===== src/rtl/bus_dev_fifo_if.sv =====
// rtl/bus_dev_fifo_if.sv - bus-side pending/pop/push handshake bundle
interface bus_dev_fifo_if #(
    parameter int pckg_sz = 16
) ();
    logic               pndng;
    logic [pckg_sz-1:0] D_pop;
    logic               pop;
    logic               push;
    logic [pckg_sz-1:0] D_push;

    modport master (
        input  pndng,
        input  D_pop,
        output pop,
        output push,
        output D_push
    );

    modport slave (
        output pndng,
        output D_pop,
        input  pop,
        input  push,
        input  D_push
    );
endinterface


===== src/rtl/bus_dev_fifo.sv =====
// rtl/bus_dev_fifo.sv - bus device endpoint with host TX FIFO and address-filtered RX FIFO
module bus_dev_fifo #(
    parameter int         pckg_sz   = 16,
    parameter int         depth     = 8,
    parameter logic [7:0] id        = 8'd0,
    parameter logic [7:0] broadcast = 8'hFF
) (
    input  logic               clk,
    input  logic               reset,
    bus_dev_fifo_if.slave      bus,
    input  logic               host_push,
    input  logic [pckg_sz-1:0] host_wdata,
    output logic               tx_full,
    input  logic               host_pop,
    output logic [pckg_sz-1:0] host_rdata,
    output logic               rx_empty,
    output logic [7:0]         rx_drops,
    output logic               err
);
    localparam int aw = $clog2(depth);
    localparam logic [aw-1:0] ptr_one  = 1;
    localparam logic [aw:0]   cnt_one  = 1;
    localparam logic [aw:0]   cnt_full = (aw + 1)'(depth);

    logic [pckg_sz-1:0] tx_mem [depth];
    logic [pckg_sz-1:0] rx_mem [depth];
    logic [aw-1:0]      tx_rd, tx_wr, rx_rd, rx_wr;
    logic [aw:0]        tx_cnt, rx_cnt;

    logic tx_is_empty, tx_is_full, rx_is_empty, rx_is_full;
    logic tx_do_pop, tx_do_push, rx_match, rx_acc, rx_do_pop, rx_do_push, rx_drop;

    assign tx_is_empty = (tx_cnt == '0);
    assign tx_is_full  = (tx_cnt == cnt_full);
    assign rx_is_empty = (rx_cnt == '0);
    assign rx_is_full  = (rx_cnt == cnt_full);

    // A write into a full FIFO is only room-safe when the head leaves in the same cycle.
    assign tx_do_pop  = bus.pop && !tx_is_empty;
    assign tx_do_push = host_push && (!tx_is_full || tx_do_pop);

    assign rx_match   = (bus.D_push[pckg_sz-1 -: 8] == id) || (bus.D_push[pckg_sz-1 -: 8] == broadcast);
    assign rx_acc     = bus.push && rx_match;
    assign rx_do_pop  = host_pop && !rx_is_empty;
    assign rx_do_push = rx_acc && (!rx_is_full || rx_do_pop);
    assign rx_drop    = rx_acc && rx_is_full && !rx_do_pop;

    // Storage arrays carry no reset; the counts mask stale entries on the outputs.
    always_ff @(posedge clk) begin
        if (reset && tx_do_push) tx_mem[tx_wr] <= host_wdata;
        if (reset && rx_do_push) rx_mem[rx_wr] <= bus.D_push;
    end

    // TX pointers and occupancy.
    always_ff @(posedge clk or negedge reset) begin
        if (!reset) begin
            tx_rd  <= '0;
            tx_wr  <= '0;
            tx_cnt <= '0;
        end else begin
            if (tx_do_pop)  tx_rd <= tx_rd + ptr_one;
            if (tx_do_push) tx_wr <= tx_wr + ptr_one;
            case ({tx_do_push, tx_do_pop})
                2'b10:   tx_cnt <= tx_cnt + cnt_one;
                2'b01:   tx_cnt <= tx_cnt - cnt_one;
                default: tx_cnt <= tx_cnt;
            endcase
        end
    end

    // RX pointers, occupancy and saturating overflow counter.
    always_ff @(posedge clk or negedge reset) begin
        if (!reset) begin
            rx_rd    <= '0;
            rx_wr    <= '0;
            rx_cnt   <= '0;
            rx_drops <= '0;
        end else begin
            if (rx_do_pop)  rx_rd <= rx_rd + ptr_one;
            if (rx_do_push) rx_wr <= rx_wr + ptr_one;
            case ({rx_do_push, rx_do_pop})
                2'b10:   rx_cnt <= rx_cnt + cnt_one;
                2'b01:   rx_cnt <= rx_cnt - cnt_one;
                default: rx_cnt <= rx_cnt;
            endcase
            if (rx_drop && rx_drops != 8'hFF) rx_drops <= rx_drops + 8'd1;
        end
    end

    // Sticky underflow flag for either side reading an empty FIFO.
    always_ff @(posedge clk or negedge reset) begin
        if (!reset) begin
            err <= 1'b0;
        end else if ((bus.pop && tx_is_empty) || (host_pop && rx_is_empty)) begin
            err <= 1'b1;
        end
    end

    assign bus.pndng  = !tx_is_empty;
    assign bus.D_pop  = tx_is_empty ? '0 : tx_mem[tx_rd];
    assign tx_full    = tx_is_full;
    assign rx_empty   = rx_is_empty;
    assign host_rdata = rx_is_empty ? '0 : rx_mem[rx_rd];
endmodule


===== src/flat_wrapper.sv =====
// flat-port wrapper written by rule: the top's interface ports become plain ports
module bus_dev_fifo_flat 
#(
    parameter int         pckg_sz   = 16,
    parameter int         depth     = 8,
    parameter logic [7:0] id        = 8'd0,
    parameter logic [7:0] broadcast = 8'hFF
)
  (clk, reset, host_push, host_wdata, tx_full, host_pop, host_rdata, rx_empty, rx_drops, err, bus_pndng, bus_D_pop, bus_pop, bus_push, bus_D_push);
  bus_dev_fifo_if #(.pckg_sz(pckg_sz)) bus_i ();
  input  logic clk;
  input  logic reset;
  input  logic host_push;
  input  logic [pckg_sz-1:0] host_wdata;
  output logic tx_full;
  input  logic host_pop;
  output logic [pckg_sz-1:0] host_rdata;
  output logic rx_empty;
  output logic [7:0] rx_drops;
  output logic err;
  output wire logic [$bits(bus_i.pndng)-1:0] bus_pndng;
  output wire logic [$bits(bus_i.D_pop)-1:0] bus_D_pop;
  input wire logic [$bits(bus_i.pop)-1:0] bus_pop;
  input wire logic [$bits(bus_i.push)-1:0] bus_push;
  input wire logic [$bits(bus_i.D_push)-1:0] bus_D_push;
  assign bus_pndng = bus_i.pndng;
  assign bus_D_pop = bus_i.D_pop;
  assign bus_i.pop = bus_pop;
  assign bus_i.push = bus_push;
  assign bus_i.D_push = bus_D_push;
  bus_dev_fifo #(.pckg_sz(pckg_sz), .depth(depth), .id(id), .broadcast(broadcast)) u_core (.clk(clk), .reset(reset), .bus(bus_i), .host_push(host_push), .host_wdata(host_wdata), .tx_full(tx_full), .host_pop(host_pop), .host_rdata(host_rdata), .rx_empty(rx_empty), .rx_drops(rx_drops), .err(err));
endmodule

===== config.mk =====
export PLATFORM = asap7
export DESIGN_NAME = bus_dev_fifo_flat
export DESIGN_NICKNAME = d
export VERILOG_FILES = /design/src/rtl/bus_dev_fifo_if.sv /design/src/rtl/bus_dev_fifo.sv /design/src/flat_wrapper.sv
export SDC_FILE = /design/constraint.sdc
export NUM_CORES = 1
export LEC_CHECK = 0
export ABC_AREA = 1
export ABC_CLOCK_PERIOD_IN_PS = 222
export BUFFER_PORTS_ARGS = -buffer_cell BUFx4_ASAP7_75t_R
export CAP_MARGIN = 20
export CORE_UTILIZATION = 57
export CORNER = BC
export CTS_BUF_LIST = BUFx8_ASAP7_75t_R
export CTS_CLUSTER_DIAMETER = 30
export DETAILED_ROUTE_END_ITERATION = 16
export PLACE_DENSITY = 0.8
export SLEW_MARGIN = 20
export SYNTH_ARGS = -nofsm -noshare
export SYNTH_HDL_FRONTEND = slang
export SYNTH_SLANG_ARGS = --single-unit
export TNS_END_PERCENT = 100

===== constraint.sdc =====
# times in ps, capacitances in fF
create_clock -name clk -period 222 [get_ports clk]
set_input_delay 33.3 -clock clk [delete_from_list [all_inputs] [get_ports clk]]
set_output_delay 33.3 -clock clk [all_outputs]
set_load 2 [all_outputs]

Yosys cells after proc, flatten, opt, wreduce, memory -nomap -nowiden
Memories as Yosys holds them, arrays and structs flattened. Index checks and enable logic that the tools add are counted.

Add/subtract/negate cells: 9. Multipliers: 0. Div/mod/pow operators: 0. $lt $le $gt $ge: 0. Eq/ne operators: 8. Shift operators: 0. Muxes and demuxes: 8. Bitwise logic cells: 0. Reduce and logical (&&, ||, !) cells: 26.

Operators with widths (number): two-way mux 16 bit (2); case mux 4 bit (2 select lines) (2); adder 3 x 1 -> 3 bit (second input constant) (4); logical AND 1 bit (12); adder 4 x 1 -> 4 bit (second input constant) (2); adder 8 x 1 -> 8 bit (second input constant) (1); equality test 4 bit (second input constant) (2); equality test 8 bit (second input constant) (1); logical NOT 4 bit (2); logical NOT 8 bit (1); inequality test 8 bit (second input constant) (1); subtractor 4 x 1 -> 4 bit (second input constant) (2); logical NOT 1 bit (5); equality test 2 x 1 -> 1 bit (second input constant) (2); equality test 2 bit (second input constant) (2); logical OR 1 bit (4); two-way mux 1 bit (4); nonzero test 2 bit (2).

Bits in registers: 29. Latch bits: 0. RAM bits: 256. ROM bits: 0. Logic and storage cells: 61. Memories kept: 2.

Memories: u_core.rx_mem (words 8, width 16, rd ports 1, clocked after memory_dff 0, write ports 1, RTL line bus_dev_fifo.sv:26) `logic [pckg_sz-1:0] rx_mem [depth];`; u_core.tx_mem (words 8, width 16, rd ports 1, clocked after memory_dff 0, write ports 1, RTL line bus_dev_fifo.sv:25) `logic [pckg_sz-1:0] tx_mem [depth];`.

Depth between registers and ports, before layout
Gate-level depths: netlist (run 1).

Depth in word-level cells: 8. Depth in mapped cells: 12. Depth with buffers taken out: 11.

Least setup slack after synthesis (run 1)
Ideal clock, no wire load.

Kind: register to register. From: register u_core.rx_cnt[1]. To: memory u_core.rx_mem[2][11]. Library setup time: 15.2 ps. Arrival time: 227.2 ps. Data required time: 206.8 ps. Setup slack: -20.4 ps. Cell stages (with the launch flop): 11. Path buffers: 1. Clock period less this slack: 242.4 ps. Path through: DFFASRHQNx1 > NAND2x1 > NOR2x1 > AND3x1 > INVx1 > NAND2x2 > NOR2x2 > NAND2x2 > BUFx6f > NAND2x1 > OAI21x1.

Word-level cells in the longest chain between the ends: 8.

Ends and longest elaborated chain: start: declaration (RTL line bus_dev_fifo.sv:28) `logic [aw:0] tx_cnt, rx_cnt;`; start signal: assignment (RTL line bus_dev_fifo.sv:82) `2'b10: rx_cnt <= rx_cnt + cnt_one;`; start signal: assignment (RTL line bus_dev_fifo.sv:83) `2'b01: rx_cnt <= rx_cnt - cnt_one;`; start signal: assignment (RTL line bus_dev_fifo.sv:84) `default: rx_cnt <= rx_cnt;`; logical NOT 4 bit (RTL line bus_dev_fifo.sv:35) `assign rx_is_empty = (rx_cnt == '0);`; logical NOT 1 bit (RTL line bus_dev_fifo.sv:44) `assign rx_do_pop = host_pop && !rx_is_empty;`; logical AND 1 bit (RTL line bus_dev_fifo.sv:44); logical OR 1 bit (*) (RTL line bus_dev_fifo.sv:45) `assign rx_do_push = rx_acc && (!rx_is_full || rx_do_pop);`; logical AND 1 bit (*) (RTL line bus_dev_fifo.sv:45); logical AND 1 bit (*) (RTL line bus_dev_fifo.sv:51) `if (reset && rx_do_push) rx_mem[rx_wr] <= bus.D_push;`; two-way mux 1 bit (*) (RTL line bus_dev_fifo.sv:51); two-way mux 1 bit (implied by the code) (*) (RTL line bus_dev_fifo.sv:51); end: declaration (RTL line bus_dev_fifo.sv:26).

Mark *: on every way between the ends. The rest lies on a longest branch, timed or not.

Final worst setup path (run 1)
From: register u_core.rx_rd[0]. To: output host_rdata[10].

Word-level cells in the longest chain between the ends: 2.

Ends and longest elaborated chain: start: declaration (RTL line bus_dev_fifo.sv:27) `logic [aw-1:0] tx_rd, tx_wr, rx_rd, rx_wr;`; start signal: assignment (RTL line bus_dev_fifo.sv:79) `if (rx_do_pop) rx_rd <= rx_rd + ptr_one;`; memory (8 x 16 bit); two-way mux 16 bit (RTL line bus_dev_fifo.sv:103) `assign host_rdata = rx_is_empty ? '0 : rx_mem[rx_rd];`; end: declaration (RTL line flat_wrapper.sv:17) `output logic [pckg_sz-1:0] host_rdata;`.

Every way passes these cells.

==> results of run 1 <==
cells in the final DEF (no fill, tap or decap), types with 5 or more instances in the layout:
master and instances:
INVx1_ASAP7_75t_R 317, NAND2x1_ASAP7_75t_R 256, DFFHQNx1_ASAP7_75t_R 256, OAI21x1_ASAP7_75t_R 237, AO21x1_ASAP7_75t_R 154, BUFx3_ASAP7_75t_R 86
OA21x2_ASAP7_75t_R 62, BUFx6f_ASAP7_75t_R 51, BUFx4_ASAP7_75t_R 49, BUFx8_ASAP7_75t_R 44, AO221x1_ASAP7_75t_R 38, NAND3x1_ASAP7_75t_R 34
DFFASRHQNx1_ASAP7_75t_R 29, TIEHIx1_ASAP7_75t_R 29, OA211x2_ASAP7_75t_R 27, AOI211x1_ASAP7_75t_R 27, NOR2x1_ASAP7_75t_R 22, XOR2x2_ASAP7_75t_R 21
BUFx2_ASAP7_75t_R 20, BUFx4f_ASAP7_75t_R 19, NAND2x2_ASAP7_75t_R 15, INVx2_ASAP7_75t_R 13, BUFx5_ASAP7_75t_R 11, AND2x2_ASAP7_75t_R 8
NOR2x2_ASAP7_75t_R 8, NAND3x2_ASAP7_75t_R 6, AOI21x1_ASAP7_75t_R 6, OR4x1_ASAP7_75t_R 6, BUFx12f_ASAP7_75t_R 6, INVx4_ASAP7_75t_R 5
cells by family after synthesis:
group           after synthesis
compound gates              552
xor+xnor                     21
fa+ha+maj                     2
buf+inv                     426
flops                       285
other cells                   1
simple gates                365
how the worst min path moves through the flow:
stage                              start                    to  slack [ps]
CTS                       bus_D_push[13]  u_core.rx_mem[2][13]         0.6
global route              bus_D_push[13]  u_core.rx_mem[2][13]         0.9
finish                    bus_D_push[13]  u_core.rx_mem[2][13]           3
floorplan                          reset            u_core.err          16
detailed placement  u_core.rx_mem[5][12]  u_core.rx_mem[5][12]          42
global placement    u_core.rx_mem[3][15]  u_core.rx_mem[3][15]          42
registers in the layout, indices dropped and copies added, names as in the netlist:
signal           flops
u_core.rx_drops      8
u_core.rx_rd         3
u_core.rx_cnt        4
u_core.tx_mem      128
u_core.rx_wr         3
u_core.tx_wr         3
u_core.err           1
u_core.tx_rd         3
u_core.rx_mem      128
u_core.tx_cnt        4
per-layer routing:
layer,share of wire,global-route usage,vias to the layer above
M1,-,-,5663
M2,0.35,0.2798,7970
M3,0.50,0.2476,908
M4,0.13,0.02840,116
M5,0.025,0.02446,0
M6,0,0,0
M7,0,0,-
power by group through the flow:
stage | sequential [mW] | combinational (mW) | clock, mW
floorplan | 3.12 | 3.31 | 0
global placement | 3.15 | 4.19 | 0
detailed placement | 3.16 | 4.22 | 0
CTS | 3.09 | 4.64 | 1.63
global route | 3.11 | 4.96 | 1.69
finish | 3.09 | 4.77 | 1.63
repair_timing:
action,in CTS,in global routing
gates cloned,9,2
setup endpoints to repair,40,160
hold endpoints to repair,57,0
resized for setup,88,34
setup buffers,23,12
hold buffers,18,0
pin swaps,21,19
cell usage after synthesis, types with 3 or more instances:
cell type and count:
NOR2x2_ASAP7_75t_R 3, OA21x2_ASAP7_75t_R 62, NAND2x1_ASAP7_75t_R 266, NAND2x2_ASAP7_75t_R 5, BUFx3_ASAP7_75t_R 9, AND2x2_ASAP7_75t_R 9
AND3x1_ASAP7_75t_R 7, NAND3x2_ASAP7_75t_R 6, NAND3x1_ASAP7_75t_R 34, BUFx6f_ASAP7_75t_R 7, BUFx2_ASAP7_75t_R 88, OA211x2_ASAP7_75t_R 27
AO221x1_ASAP7_75t_R 38, OAI21x1_ASAP7_75t_R 237, AOI21x1_ASAP7_75t_R 6, XOR2x2_ASAP7_75t_R 21, INVx1_ASAP7_75t_R 321, DFFHQNx1_ASAP7_75t_R 256
AOI211x1_ASAP7_75t_R 27, DFFASRHQNx1_ASAP7_75t_R 29, OR4x1_ASAP7_75t_R 6, NOR2x1_ASAP7_75t_R 27, AO21x1_ASAP7_75t_R 154
stage by stage:
stage                     worst slack [ps]  setup TNS [ps]  cell area (sq um)    util
after global placement              -5.192          -65.84              226.2  0.6262
after CTS                           -56.43           -1734              241.1  0.6673
final                               -58.47           -1730              243.4  0.6736
after global routing                -65.17           -2124              243.4  0.6736
after floorplan                     -6.801          -34.65              212.0       -
after detailed placement            -7.006          -106.7              226.2  0.6262
critical path: cells and delay by family, from the launching register on:
kind	cells	cell delay, ps
AOI/OAI and AO/OA	3	65
buffers and inverters	3	52
DFF	1	48
and+or+nand+nor	1	17
cell type report:
| cell class | count | area [sq um] |
|---|---|---|
| fillers | 1745 | 117.9 |
| multi-input cells | 940 | 102.8 |
| flip-flops and latches | 285 | 85.64 |
| repair buffers | 243 | 26.70 |
| inverters | 322 | 14.36 |
| clock buffers | 44 | 7.698 |
| well taps | 140 | 4.082 |
| tie cells | 29 | 1.268 |
| clock inverters | 14 | 0.7873 |
| repair inverters | 1 | 0.05832 |
==> run summary, run 1 <==
The via count of the first global-routing pass came out at 13620. For this run, design rule violations remaining after detail routing come to 0. The leakage component of the power came out at 150.1 nW. The number of ports placed on the die boundary came out at 82. The floorplan row count is 70. The run finished, with violations left.

The biggest area contributor in the post-synthesis netlist is DFFHQNx1_ASAP7_75t_R. The xor-xnor portion of the synthesized cell area came out at 0.01606. Setup repair after global routing could not meet its margin everywhere. The simple logic cell fraction of the synthesized area came out at 0.1726.

The post-synthesis cell area came out at 209.7 sq um. The total power consumption of the routed design came out at 9.491 mW. The count of cells along the worst register-to-register path is 12. The data required time of the critical path came out at 189 ps. Traced cell by cell, the critical path runs through BUFx3 > NOR2x2 > INVx3 > OA21x2 > OA211x2 > AOI211x1 > BUFx4f.

The mean cell area of the mapped netlist is 0.1269 sq um. The setup slack on the worst flop-to-flop path came out at -2 ps. For this run, the number of Yosys warnings is 1. The critical path in this run is classified as flip-flop to output port. The biggest cell delay along the critical path is 48 ps.

The worst-case vdd ir drop came out at 10070 uV. The worst hold path passes through 4 cells. The proportion of power drawn by the clock network is 0.171. Detailed routing placed a total of 567 microns of wire on M4. Of all flip-flops after synthesis, the portion carrying an async set or reset was 0.1018. The sum of overflow across all layers after global routing is 0.

The reported net switching power came out at 3.376 mW. The capture instance of the worst register-to-register path is u_core.rx_cnt[2]. The headroom to the max-slew limit is 0.7229. Static timing analysis puts the maximum clock frequency at 3.565 GHz. The amount of wire on M3 after detailed routing is 2240 microns. Input and output buffers added on the ports amount to 81. The total count of max-transition violations in the final report is 0. The number of storage elements in the synthesis netlist is 285. The top-area cell type share of the netlist area came out at 0.3560. Of the total power, combinational logic draws 0.503. The nature of the critical path startpoint is a flip-flop. The first-pass iteration count of the detailed router is 4. The final reports fail on negative setup slack.

In this run the critical register-to-register path is launched from u_core.rx_cnt[1]. The worst-skew pair later-pin latency came out at 62 ps. Across all layers, the routed design uses 14660 vias.

The share of the Yosys chip area taken by registers is 0.4084. Of the cells placed in the final design, the portion with a size suffix greater than 1 is 0.2439. The final net count came out at 1896. The synthesized netlist cell count is 1652. The count of endpoints failing hold in the final timing report is 0. The total placed cells including tap cells came out at 1897. The compound-gate portion of the synthesized area is 0.2943. The initial detailed-routing violation count came out at 308. Of the total synthesized cell area, the portion taken by full adders, half adders and majority gates is 0.001947.

The beginning of the critical path is u_core.rx_rd[0]. The final critical-path required period came out at 280.5 ps. For this design the ratio of total power to cell area is 39000 mW/mm^2. For this block, the routed nets add up to 4459 microns of wire.

The H-tree was split into 2 levels. The routed length per instance is 2.210 microns. The internal portion of the total power is 6.115 mW. The CTS buffer count is 34. By area, the combinational part of the netlist is dominated by compound AO/OA/AOI/OAI gates.

The max-capacitance violation count came out at 0. In this run the worst hold path is classified as input pin to flip-flop. The area growth from synthesis to layout is 16.05%. The number of nets with antenna violations after detailed routing is 0. The congestion estimate from routability-driven global placement came to 0.5567. The root buffer cell is BUFx8_ASAP7_75t_R. Across every metal layer, demand over resource in global routing totals 0.1194.

The largest net degree at the start of global routing is 33. The width of the die came out at 21.18 microns. The number of library cell types mapped by synthesis is 29. The wire length on M2 is 1539 microns.

The critical path arrival is 247 ps. Of the total power, the share spent switching nets is 0.3557. The overall die area is 448.6 sq um. The sink count of the clock tree came out at 285. The last element of the critical path is host_rdata[10]. The via density per instance is 7.263. The share of power burned in registers is 0.326. For this design, the slowest cell found on the critical path is DFFASRHQNx1_ASAP7_75t_R. The vertical die dimension is 21.18 microns.

The number of diodes added for antenna fixing is 0. Sorting the synthesized cells by area gives the leading types as DFFHQNx1_ASAP7_75t_R 36%, OAI21x1_ASAP7_75t_R 13%, NAND2x1_ASAP7_75t_R 11%, INVx1_ASAP7_75t_R 6.7%, AO21x1_ASAP7_75t_R 6.4%. After clock tree synthesis, the clock-pin slew on the worst setup and hold paths is 12 ps.

The final cell count without fillers is 2018. Summed over all nets, the half-perimeter wirelength after detailed placement is 2934 microns. The initial utilization of the core area, before any placement, comes to 0.5804. TritonCTS built the clock tree. STA classifies the critical path endpoint as an output port. The maximum buffer depth of the clock tree came out at 3. Across the routed clock network, the largest skew measured is 3.807 ps. The area inside the core boundary came out at 361.3 sq um. Among all flip-flop cells after synthesis, the most frequent one is DFFHQNx1_ASAP7_75t_R. The number of endpoints failing setup at the final stage came out at 36.

The slew at the pin closest to its max-slew limit came out at 88.66 ps. The post-route worst hold slack came out at 3.251 ps. The wire length of the first global-routing pass is 6980 microns. In the finished design, the share of the clock period the worst path needs comes to 1.263. After layout, the worst setup slack is -58.47 ps. The largest driver fanout on the critical path came out at 6.
Note: power is estimated with default switching activity, not from simulation.
==> run 2: changes to the inputs <==
--- a/config.mk
+++ b/config.mk
@@ -9,6 +9,7 @@
 export ABC_CLOCK_PERIOD_IN_PS = 222
 export BUFFER_PORTS_ARGS = -buffer_cell BUFx4_ASAP7_75t_R
 export CAP_MARGIN = 20
+export CORE_ASPECT_RATIO = 1.75
 export CORE_UTILIZATION = 57
 export CORNER = BC
 export CTS_BUF_LIST = BUFx8_ASAP7_75t_R
==> run 2 against run 1 <==
Net effect: the flow still finishes with violations (negative setup slack); wire length grew 4.8%; count of clock-buffer cells in the layout shrank 8; via count grew 0.23%; final cell count grew 3.3%; non-clock buffer count grew 23; critical path depth grew 1; critical endpoint is now bus_D_pop[8]; largest cell class unchanged.
==> run summary, run 2 (synthesized netlist as in run 1, its figures left out) <==
The top achievable clock speed is 3.496 GHz (-1.9%). The width of the die came to 16.50 microns (-22%). The number of I/O port buffers is 81 (unchanged). The final clock skew is 4.291 ps (+0.4842 ps).

The final critical-path required period came out at 286.0 ps (+5.548 ps). The starting density of the core is 0.5770 (-0.003354). The total count of max-transition violations in the final report came out at 0 (unchanged).

The instance area after placement came out at 229.9 sq um (+1.6%). The leakage component of the power came to 152.4 nW (+1.5%). STA classifies the critical path endpoint as an output port. The remaining design rule violation count came out at 0 (unchanged). The worst register-to-register path begins at u_core.rx_cnt[1].

The sum of M4 wire segment lengths after detailed routing was 406 microns (-28%). The number of nets with antenna violations after detailed routing is 0 (unchanged). The library cell used most frequently in the layout, excluding fill and tap cells, is INVx1_ASAP7_75t_R. The slew at the pin closest to its max-slew limit is 79.91 ps (-8.755 ps). The floorplan row count is 93 (+33%). The finished layout cell area was 245.7 sq um (+0.95%). On the critical path the largest part of the delay comes from compound AO/OA/AOI/OAI gates. The cell depth of the worst setup path came to 8 (+1).

The amount of wire on M3 after detailed routing came out at 2714 microns (+21%). The power per standard cell area was 37700 mW/mm^2 (-3.3%). The worst setup path is launched from a flip-flop. The via density per instance came out at 7.046 (-3.0%).

The count of endpoints failing hold in the final timing report is 0 (unchanged). The sink count of the clock tree was 285 (unchanged). The flow ran to the end, but the final reports show violations. The maximum buffer depth of the clock tree is 3 (unchanged). The worst hold path belongs to the class input pin to flip-flop. The worst-skew pair later-pin latency came out at 65 ps (+3 ps). TritonCTS built the clock tree. The number of diodes added for antenna fixing is 0 (unchanged). The critical path arrival came to 253 ps (+6 ps). The headroom to the max-slew limit came out at 0.7503 (+0.02736). In the layout the commonest cells are 325 x INVx1_ASAP7_75t_R, 256 x DFFHQNx1_ASAP7_75t_R, 253 x NAND2x1_ASAP7_75t_R. The largest registers in the layout are u_core.rx_mem: 128 flops, u_core.tx_mem: 128 flops, u_core.rx_drops: 8 flops. The total number of H-tree levels came out at 1 (-1).

The final net count is 1915 (+1.0%). The setup slack on the worst flop-to-flop path is -3 ps (about the same). The total placed cells including tap cells is 1962 (+3.4%). The final clock period utilization by the worst path came out at 1.288 (+0.02499). The wire length of the first global-routing pass is 7160 microns (+2.6%).

The root buffer cell is BUFx8_ASAP7_75t_R. The final cell count without fillers is 2085 (+3.3%). The combined global-route utilization of all metal layers is 0.1241 (+0.004757). The largest driver fanout on the critical path is 6 (unchanged). The worst register-to-register path ends at u_core.rx_mem[4][1]. The via count of the first global-routing pass came out at 13770 (+1.1%). The overall die area is 451.6 sq um (+0.67%). The critical path starts at u_core.tx_rd[1].

The clock transition at the register clock pins on the worst setup and hold paths after CTS is 13 ps (about the same). The critical path goes through BUFx6f > INVx5 > BUFx6f > AO21x1 > AO21x1 > OA211x2 > AOI211x1 > BUFx5. The half-perimeter wire length after placement came out at 3283 microns (+12%).

By startpoint and endpoint, the worst setup path is classified as flip-flop to output port. The number of buffer and inverter stages on the critical path is 4 (+1). The number of endpoints failing setup at the final stage came to 52 (+44%). The area inside the core boundary came out at 363.4 sq um (+0.58%). The last weighted congestion value of the routability-driven placer came out at 0.6203 (+11%). The aggregate routed wire length is 4673 microns (+4.8%).

The layout-stage area growth over the synthesis result is 17.16%. Setup repair after global routing could not meet its margin everywhere. The wire length on M2 is 1386 microns (-9.9%). The ratio of cells with drive above 1 in the final layout is 0.2507 (+0.006782). The routed length per instance is 2.241 microns (+1.4%). The overall via count from detail_route came out at 14690 (+0.23%). The vertical die dimension came out at 27.37 microns (+29%). The data required time of the critical path is 189 ps (about the same).

The biggest cell delay along the critical path is 43 ps (-5 ps). The largest net degree at the start of global routing came out at 33 (unchanged). The beginning of the worst hold path is bus_D_push[6]. The sum of overflow across all layers after global routing came out at 0 (unchanged). The largest individual stage delay along the critical path comes from the cell DFFASRHQNx1_ASAP7_75t_R. The final reports fail on negative setup slack. The CTS buffer count came out at 30 (-12%).

The number of ports placed on the die boundary came out at 82 (unchanged). The number of stages on the worst hold path came out at 4 (unchanged). The max-capacitance violation count came out at 0 (unchanged). The first-pass iteration count of the detailed router is 4 (unchanged). The minimum setup slack in the final design is -64.01 ps (-5.548 ps). The critical path ends at bus_D_pop[8]. The count of cells along the worst register-to-register path is 12 (unchanged). The initial detailed-routing violation count is 300 (-2.6%). The worst-case vdd ir drop was 11170 uV (+11%).
[run 2: cell count changes in the layout (fill, tap and decap cells not counted), sizes merged]
cell,change
BUF,+15
INV,+6
[run 2: how the worst min path moves through the flow]
stage / to
after global routing: u_core.rx_mem[1][4]
final: u_core.rx_mem[3][6]
after CTS: u_core.rx_mem[5][6]
after detailed placement: u_core.rx_mem[3][15]
after global placement: u_core.rx_mem[7][14]
after floorplan: u_core.err
[run 2: layout make-up]
cell class / instances / area (sq um)
clock buffer: 36 / 6.299
clock inverter: 20 / 0.9914
fill: 1761 / 117.7
inverter: 322 / 14.41
multi-input combinational: 940 / 103.2
sequential: 285 / 85.64
tap: 186 / 5.424
tie: 29 / 1.268
timing repair buffer: 266 / 28.42
timing repair inverter: 1 / 0.07290
[run 2: worst min-delay path, cell delays in order]
cell and delay, ps:
BUFx2_ASAP7_75t_R 10, BUFx4_ASAP7_75t_R 21, NAND3x1_ASAP7_75t_R 12, NAND2x1_ASAP7_75t_R 6
[run 2: metrics by stage]
step           utilization  setup TNS, ps  power (mW)  setup WS (ps)  hold slack (ps)
6_report            0.6761          -1898       9.263         -64.01            5.779
5_1_grt             0.6761          -2322       9.530         -70.24            3.545
4_1_cts             0.6682          -1947       9.230         -64.93            2.785
3_5_place_dp        0.6326         -209.4       7.553         -5.789            42.71
3_3_place_gp        0.6326         -96.59       7.516         -4.006            42.06
2_1_floorplan            -         -34.65       6.423         -6.801            16.40
[run 2: repair_timing]
item	CTS	global route
endpoints found under the hold margin	68	0
setup buffers	18	15
pin swaps	17	33
endpoints found under the setup margin	48	97
cloned	9	2
hold buffers	25	0
resized for setup	74	40
[run 2: routing by layer]
metal,global-route usage,vias up
M7,0,-
M6,0,2
M5,0.03178,2
M4,0.01867,123
M3,0.3053,755
M2,0.2348,8106
M1,-,5703
[run 2: report_power, final]
| part | total, mW | internal (mW) | switching (mW) | leakage (nW) |
|---|---|---|---|---|
| registers | 3.09 | 2.83 | 0.256 | 43.1 |
| logic | 4.73 | 2.32 | 2.41 | 103 |
| clock network | 1.45 | 0.753 | 0.694 | 5.94 |
